<file path="src/rtl/food_ctrl.sv">
// Food placement controller: draws LFSR candidates, checks them against the snake body
// store, and commits a free cell on the next frame tick. Optional macro: FOOD_RETRY_CAP_EN.
module food_ctrl (
   input  logic       clk,
   input  logic       reset,
   input  logic       frame_tick,
   input  logic       eat,
   output logic       occ_req,
   output logic [4:0] occ_h,
   output logic [4:0] occ_v,
   input  logic       occ_ack,
   input  logic       occ_hit,
   output logic [4:0] food_h,
   output logic [4:0] food_v,
   output logic       food_valid,
`ifdef FOOD_RETRY_CAP_EN
   output logic       food_fail,
`endif
   output logic       busy
);

   typedef enum logic [2:0] {IDLE, DRAW, QUERY, ARM, COMMIT} state_t;

   state_t     state_q, state_d;
   logic [9:0] lfsr_q, lfsr_d;
   logic       occ_req_q, occ_req_d;
   logic [4:0] occ_h_q, occ_h_d;
   logic [4:0] occ_v_q, occ_v_d;
   logic [4:0] food_h_q, food_h_d;
   logic [4:0] food_v_q, food_v_d;
   logic       food_valid_q, food_valid_d;
   logic       busy_q, busy_d;
   logic [4:0] cand_h, cand_v;
`ifdef FOOD_RETRY_CAP_EN
   logic [4:0] retry_q, retry_d;
   logic       fail_q, fail_d;
`endif

   // Rows 24..31 fold down onto 16..23 so every candidate lands on the 32x24 grid.
   assign cand_h = lfsr_q[4:0];
   assign cand_v = (lfsr_q[9:5] < 5'd24) ? lfsr_q[9:5] : (lfsr_q[9:5] - 5'd8);

   always_comb begin
      lfsr_d       = {lfsr_q[8:0], lfsr_q[9] ^ lfsr_q[6]};
      state_d      = state_q;
      occ_req_d    = occ_req_q;
      occ_h_d      = occ_h_q;
      occ_v_d      = occ_v_q;
      food_h_d     = food_h_q;
      food_v_d     = food_v_q;
      food_valid_d = food_valid_q;
`ifdef FOOD_RETRY_CAP_EN
      retry_d      = retry_q;
      fail_d       = fail_q;
`endif
      case (state_q)
         IDLE: begin
            if (eat) begin
               state_d      = DRAW;
               food_valid_d = 1'b0;
`ifdef FOOD_RETRY_CAP_EN
               retry_d      = 5'd0;
               fail_d       = 1'b0;
`endif
            end
         end
         DRAW: begin
            occ_h_d   = cand_h;
            occ_v_d   = cand_v;
            occ_req_d = 1'b1;
            state_d   = QUERY;
         end
         QUERY: begin
            if (occ_ack) begin
               occ_req_d = 1'b0;
               if (occ_hit) begin
`ifdef FOOD_RETRY_CAP_EN
                  retry_d = retry_q + 5'd1;
                  if (retry_q == 5'd31) begin
                     state_d      = IDLE;
                     food_valid_d = 1'b0;
                     fail_d       = 1'b1;
                  end else begin
                     state_d = DRAW;
                  end
`else
                  state_d = DRAW;
`endif
               end else begin
                  state_d = ARM;
               end
            end
         end
         ARM: begin
            // Food registers load on the transition so the cell shows one clk after the tick.
            if (frame_tick) begin
               state_d      = COMMIT;
               food_h_d     = occ_h_q;
               food_v_d     = occ_v_q;
               food_valid_d = 1'b1;
            end
         end
         COMMIT:  state_d = IDLE;
         default: state_d = DRAW;
      endcase
      busy_d = (state_d != IDLE);
   end

   always_ff @(posedge clk) begin
      if (reset) begin
         state_q      <= DRAW;
         lfsr_q       <= 10'h2A5;
         occ_req_q    <= 1'b0;
         occ_h_q      <= 5'd0;
         occ_v_q      <= 5'd0;
         food_h_q     <= 5'd0;
         food_v_q     <= 5'd0;
         food_valid_q <= 1'b0;
         busy_q       <= 1'b1;
`ifdef FOOD_RETRY_CAP_EN
         retry_q      <= 5'd0;
         fail_q       <= 1'b0;
`endif
      end else begin
         state_q      <= state_d;
         lfsr_q       <= lfsr_d;
         occ_req_q    <= occ_req_d;
         occ_h_q      <= occ_h_d;
         occ_v_q      <= occ_v_d;
         food_h_q     <= food_h_d;
         food_v_q     <= food_v_d;
         food_valid_q <= food_valid_d;
         busy_q       <= busy_d;
`ifdef FOOD_RETRY_CAP_EN
         retry_q      <= retry_d;
         fail_q       <= fail_d;
`endif
      end
   end

   assign occ_req    = occ_req_q;
   assign occ_h      = occ_h_q;
   assign occ_v      = occ_v_q;
   assign food_h     = food_h_q;
   assign food_v     = food_v_q;
   assign food_valid = food_valid_q;
   assign busy       = busy_q;
`ifdef FOOD_RETRY_CAP_EN
   assign food_fail  = fail_q;
`endif

endmodule

</file>
<file path="config.mk">
export PLATFORM = ihp-sg13g2
export DESIGN_NAME = food_ctrl
export DESIGN_NICKNAME = d
export VERILOG_FILES = /design/src/rtl/food_ctrl.sv
export SDC_FILE = /design/constraint.sdc
export NUM_CORES = 1
export LEC_CHECK = 0
export BUFFER_PORTS_ARGS = -buffer_cell sg13g2_buf_2
export CAP_MARGIN = 10
export CORE_MARGIN = 20
export CORE_UTILIZATION = 55
export DETAILED_ROUTE_END_ITERATION = 6
export PLACE_DENSITY = 0.81
export SLEW_MARGIN = 25
export SYNTH_ARGS = -nofsm -noshare
export SYNTH_HDL_FRONTEND = slang
export SYNTH_SLANG_ARGS = --single-unit
</file>
<file path="constraint.sdc">
create_clock -name clk -period 1.1 [get_ports clk]
set_clock_uncertainty 0.1 [all_clocks]
set_input_delay 0.22 -clock clk [delete_from_list [all_inputs] [get_ports clk]]
set_output_delay 0.22 -clock clk [all_outputs]
set_load 0.01 [all_outputs]
</file>
# Yosys cells after proc, flatten, opt, wreduce, memory -nomap -nowiden
# Index checks and enable logic that the tools add are counted.
# totals
elab_cells,37
out_inout_bits,23
regBits,36
# classes
n_mux,11
n_addsub,1
eq_ne,7
order_cmp,1
reduce_logical,7
bitwise_logic,1
# ops
cell,n
3-bit one-hot mux with 5 select lines,1
3-bit two-way mux,3
3-bit by 2-bit == test with 1-bit output (second input constant),2
2-bit != test (second input constant),3
5-bit < comparator (second input constant),1
5-bit two-way mux,1
5-bit by 4-bit subtractor with 5-bit output (second input constant),1
1-bit one-hot mux with 2 select lines,2
2-bit AND reduction,2
2-bit nonzero test,2
3-bit by 1-bit == test with 1-bit output (second input constant),1
3-bit == test (second input constant),1
3-bit zero test,1
1-bit two-way mux,3
3-bit AND reduction,1
3-bit nonzero test,1
2-bit two-way mux,1
1-bit bitwise XOR,1

# Logic depth before layout (Yosys ltp)
# depth
ltp_word,4
mapped_depth,5

# Least setup slack after synthesis
# OpenSTA, ideal clock, no wires.
# synth_timing
path_type,flip-flop to flip-flop
from,reg state_q[0]
to,reg occ_v_q[4] (netlist: occ_v[4])
n_path_buf,1
path_stages_with_launch,5
period_less_slack_ns,0.853
arrival_time_ns,0.627
setup_slack_ns,0.247
cell_sequence,dfrbpq_1 nor2b_2 buf_8 nand3b_1 a21oi_1
# synth_via
elab_chain_cells,1
# synth_rtl
item,line,source
start: declaration,24,"state_t state_q, state_d;"
start signal: assignment,125,state_q <= state_d;
3-bit by 1-bit == test with 1-bit output,56,case (state_q)
end signal: assignment,129,occ_v_q <= occ_v_d;
end: declaration,28,"logic [4:0] occ_v_q, occ_v_d;"
# Every way passes these cells.
# A chain may end at the register's enable or synchronous reset.

# Final worst setup path
# layout_timing
from,reg state_q[2]
to,reg food_v_q[3] (netlist: food_v[3])
# layout_via
elab_chain_cells,2
# layout_rtl
item,line,source
3-bit by 2-bit == test with 1-bit output,56,
2-bit AND reduction (no source line),n/a,
end signal: assignment,131,food_v_q <= food_v_d;
end: declaration,30,"logic [4:0] food_v_q, food_v_d;"
# Every way passes these cells.

==> results.ini <==
[synthesis]
ys_seq_elements = 36
postSynthAreaPerCell_um2 = 19.74
syn_inst = 147
seq_area_frac_synth = 0.6079
synth_cell_type_count = 27
synth.cell_area_um2 = 2901
yosys_warnings = 1

[grt]
antenna_found_initial = 0
grt_first_pass_wirelength_mm = 7.934
grt_max_degree = 9
grtUsageTotal = 0.05700
grt_pass1_vias = 1298
overflow = 0

[timing]
slew_headroom = 0.9412
slew_viol_final = 0
setup-tns-final_ns = 0
max_freq_mhz = 982.6
worst_pin_slew_ns = 0.1475
setup_viol = 0
fin_crit_ns = 1.018
finalHoldViolations = 0
post-route-period-util = 0.9252
drv_fanout = 0
rsz0062_at_grt = no

[floorplanning]
floorplan.die_area_um2 = 12690
nWellTaps = 0
rows = 18
die_x_um = 112.6
core-area_um2 = 4899
chipHeight_um = 112.6
start_util = 0.5922
ios = 29

[setup_path]
cp_data_arrival_time_ns = 1.01
critPathKind = flop to flop
slowest_delay_ns = 0.24
start_kind = flop
reg2reg_from = state_q[2]
crit_fanout = 8
required_ns = 1.10
crit_slowest_cell = dfrbpq_1
end_kind = flop
critPathLaunch = state_q[2]
path_cells = nand2b_2 > buf_2 > o21ai_1 > a21oi_1

[cells_and_area]
synthToLayoutAreaGrowth_pct = 22.08
drive_gt1_frac = 0.2035
n_antenna_cell = 0
finish.utilization = 0.7230
fin_area_um2 = 3542
final_cells = 231
nNetsFinal = 235

[drt]
viasPerCell = 5.385
wl_per_cell_um = 21.17
wirelength_mm = 4.890
drtIter0Drc = 64
ant_nets = 0
post-route-drc-count = 0
dr_total_vias = 1244
dr.pass1.iters = 4

[placed_design]
gp_congestion = 0.4730
io_buffers = 28
place_area_um2 = 3348
dp_hpwl_mm = 3.722
dpl.cell_count = 213

[clock_network]
cts_root_buffer = buf_4
hold_buffers = 0
clock-sinks = 36
cts_tree = done
insertion_delay_ns = 0.22
cts_buffers = 9
path_clk_slew_ns = 0.04
cts-htree-levels = 3
clockBufferDepth = 2

[power_and_ir_drop]
power_density_nw_per_um2 = 784.8
p_leak_nw = 104.7
vdd_drop_max_mv = 5.736

[outcome]
status = finished, final reports clean

[min_path]
hp-start = reset
hold_class = input port to flop

[run]
drv_cap = 0

==> metrics by stage <==
| stage | hold slack (ns) | power, mW | worst slack (ns) |
|---|---|---|---|
| 2_1_floorplan | 0.1570 | 2.115 | 0.2473 |
| 3_3_place_gp | 0.1701 | 2.167 | 0.07223 |
| 3_5_place_dp | 0.1706 | 2.176 | 0.03091 |
| 4_1_cts | 0.06962 | 2.780 | 0.005851 |
| 5_1_grt | 0.05846 | 2.892 | 0.009407 |
| 6_report | 0.07157 | 2.780 | 0.08225 |
==> routing by layer <==
layer / vias to the layer above / routed length, um / GRT usage / part of all wire
Metal3: 34 / 2079 / 0.08713 / 0.43
Metal4: 0 / 196 / 0 / 0.040
Metal5: - / 0 / 0 / 0
Metal1: 670 / - / - / -
Metal2: 540 / 2614 / 0.1489 / 0.53
==> synthesized netlist by cell type, drive strengths merged <==
cell | n | share of area
a21o | 1 | 0.0044
nand3b | 10 | 0.044
dfrbpq | 36 | 0.61
tiehi | 1 | 0.0025
o21ai | 22 | 0.069
nor2b | 10 | 0.033
a22oi | 1 | 0.0037
nand2b | 2 | 0.0081
and2 | 1 | 0.0031
or2 | 4 | 0.013
inv | 2 | 0.0038
nand3 | 11 | 0.034
nand2 | 3 | 0.0088
mux2 | 1 | 0.0063
a21oi | 23 | 0.072
a221oi | 1 | 0.0050
xnor2 | 1 | 0.0050
or4 | 1 | 0.0050
nor3 | 2 | 0.0063
nor2 | 1 | 0.0025
buf | 13 | 0.064
==> registers in the layout (all words and copies together) (netlist names) <==
register,count
food_valid,1
occ_req,1
busy,1
food_h,5
state_q,3
occ_h,5
lfsr_q,10
occ_v,5
food_v,5
==> placed cells by master (no fill, tap or decap) <==
cell	count
nor3_1	2
nor2_1	1
buf_1	14
and2_1	1
nand2b_1	1
buf_4	9
xnor2_1	1
o21ai_1	22
nor2b_2	1
nand2b_2	1
a21o_1	1
or4_1	1
inv_1	6
a221oi_1	1
nand2_1	2
nor2b_1	9
buf_2	35
a22oi_1	1
tiehi	36
mux2_1	1
nand2_2	1
a21oi_1	23
dfrbpq_1	36
nand3b_1	10
or2_1	4
nand3_1	11
==> path summary, 6_finish.rpt <==
| path | to | slack (ns) | cells after the start |
|---|---|---|---|
| max | food_v[3] | 0.08 | 4 |
| min | lfsr_q[1] | 0.07 | 2 |
| max reg2reg | food_v[3] | 0.08 | 4 |
| min reg2reg | lfsr_q[4] | 0.18 | 1 |
==> what timing repair did <==
| action | CTS | global route |
|---|---|---|
| endpoints found under the hold margin | 0 | 0 |
| resized for setup | 0 | 3 |
| endpoints found under the setup margin | 0 | 15 |
| setup buffers | 0 | 5 |
==> final cells by class <==
type,instances,area [um^2]
clock buffers,9,130.6
clock inverters,4,21.77
fillers,225,1357
inverters,2,10.89
multi-input cells,95,934.4
flip-flops and latches,36,1764
tie cells,36,261.3
repair buffers,49,419.1
==> report_power, final <==
part | internal, mW | switching (mW)
registers | 1.85 | 0.0422
logic | 0.122 | 0.157
clock network | 0.310 | 0.296
total | 2.28 | 0.495
==> critical path: cells and delay by family (launching register included) <==
family	cells	cell delay [ns]
simple gates	1	0.19
flops	1	0.24
buf+inv	1	0.16
compound gates	2	0.21
==> cell families after synthesis <==
logic type,Yosys count,share of synthesized area
multiplexers,1,0.006254
XOR/XNOR,1,0.005003
AO/OA/AOI/OAI,48,0.1538
AND/OR/NAND/NOR,45,0.1570
flip-flops,36,0.6079
other,1,0.002502
buffers and inverters,15,0.06754
No activity file was read; power rests on OpenSTA's default activity.
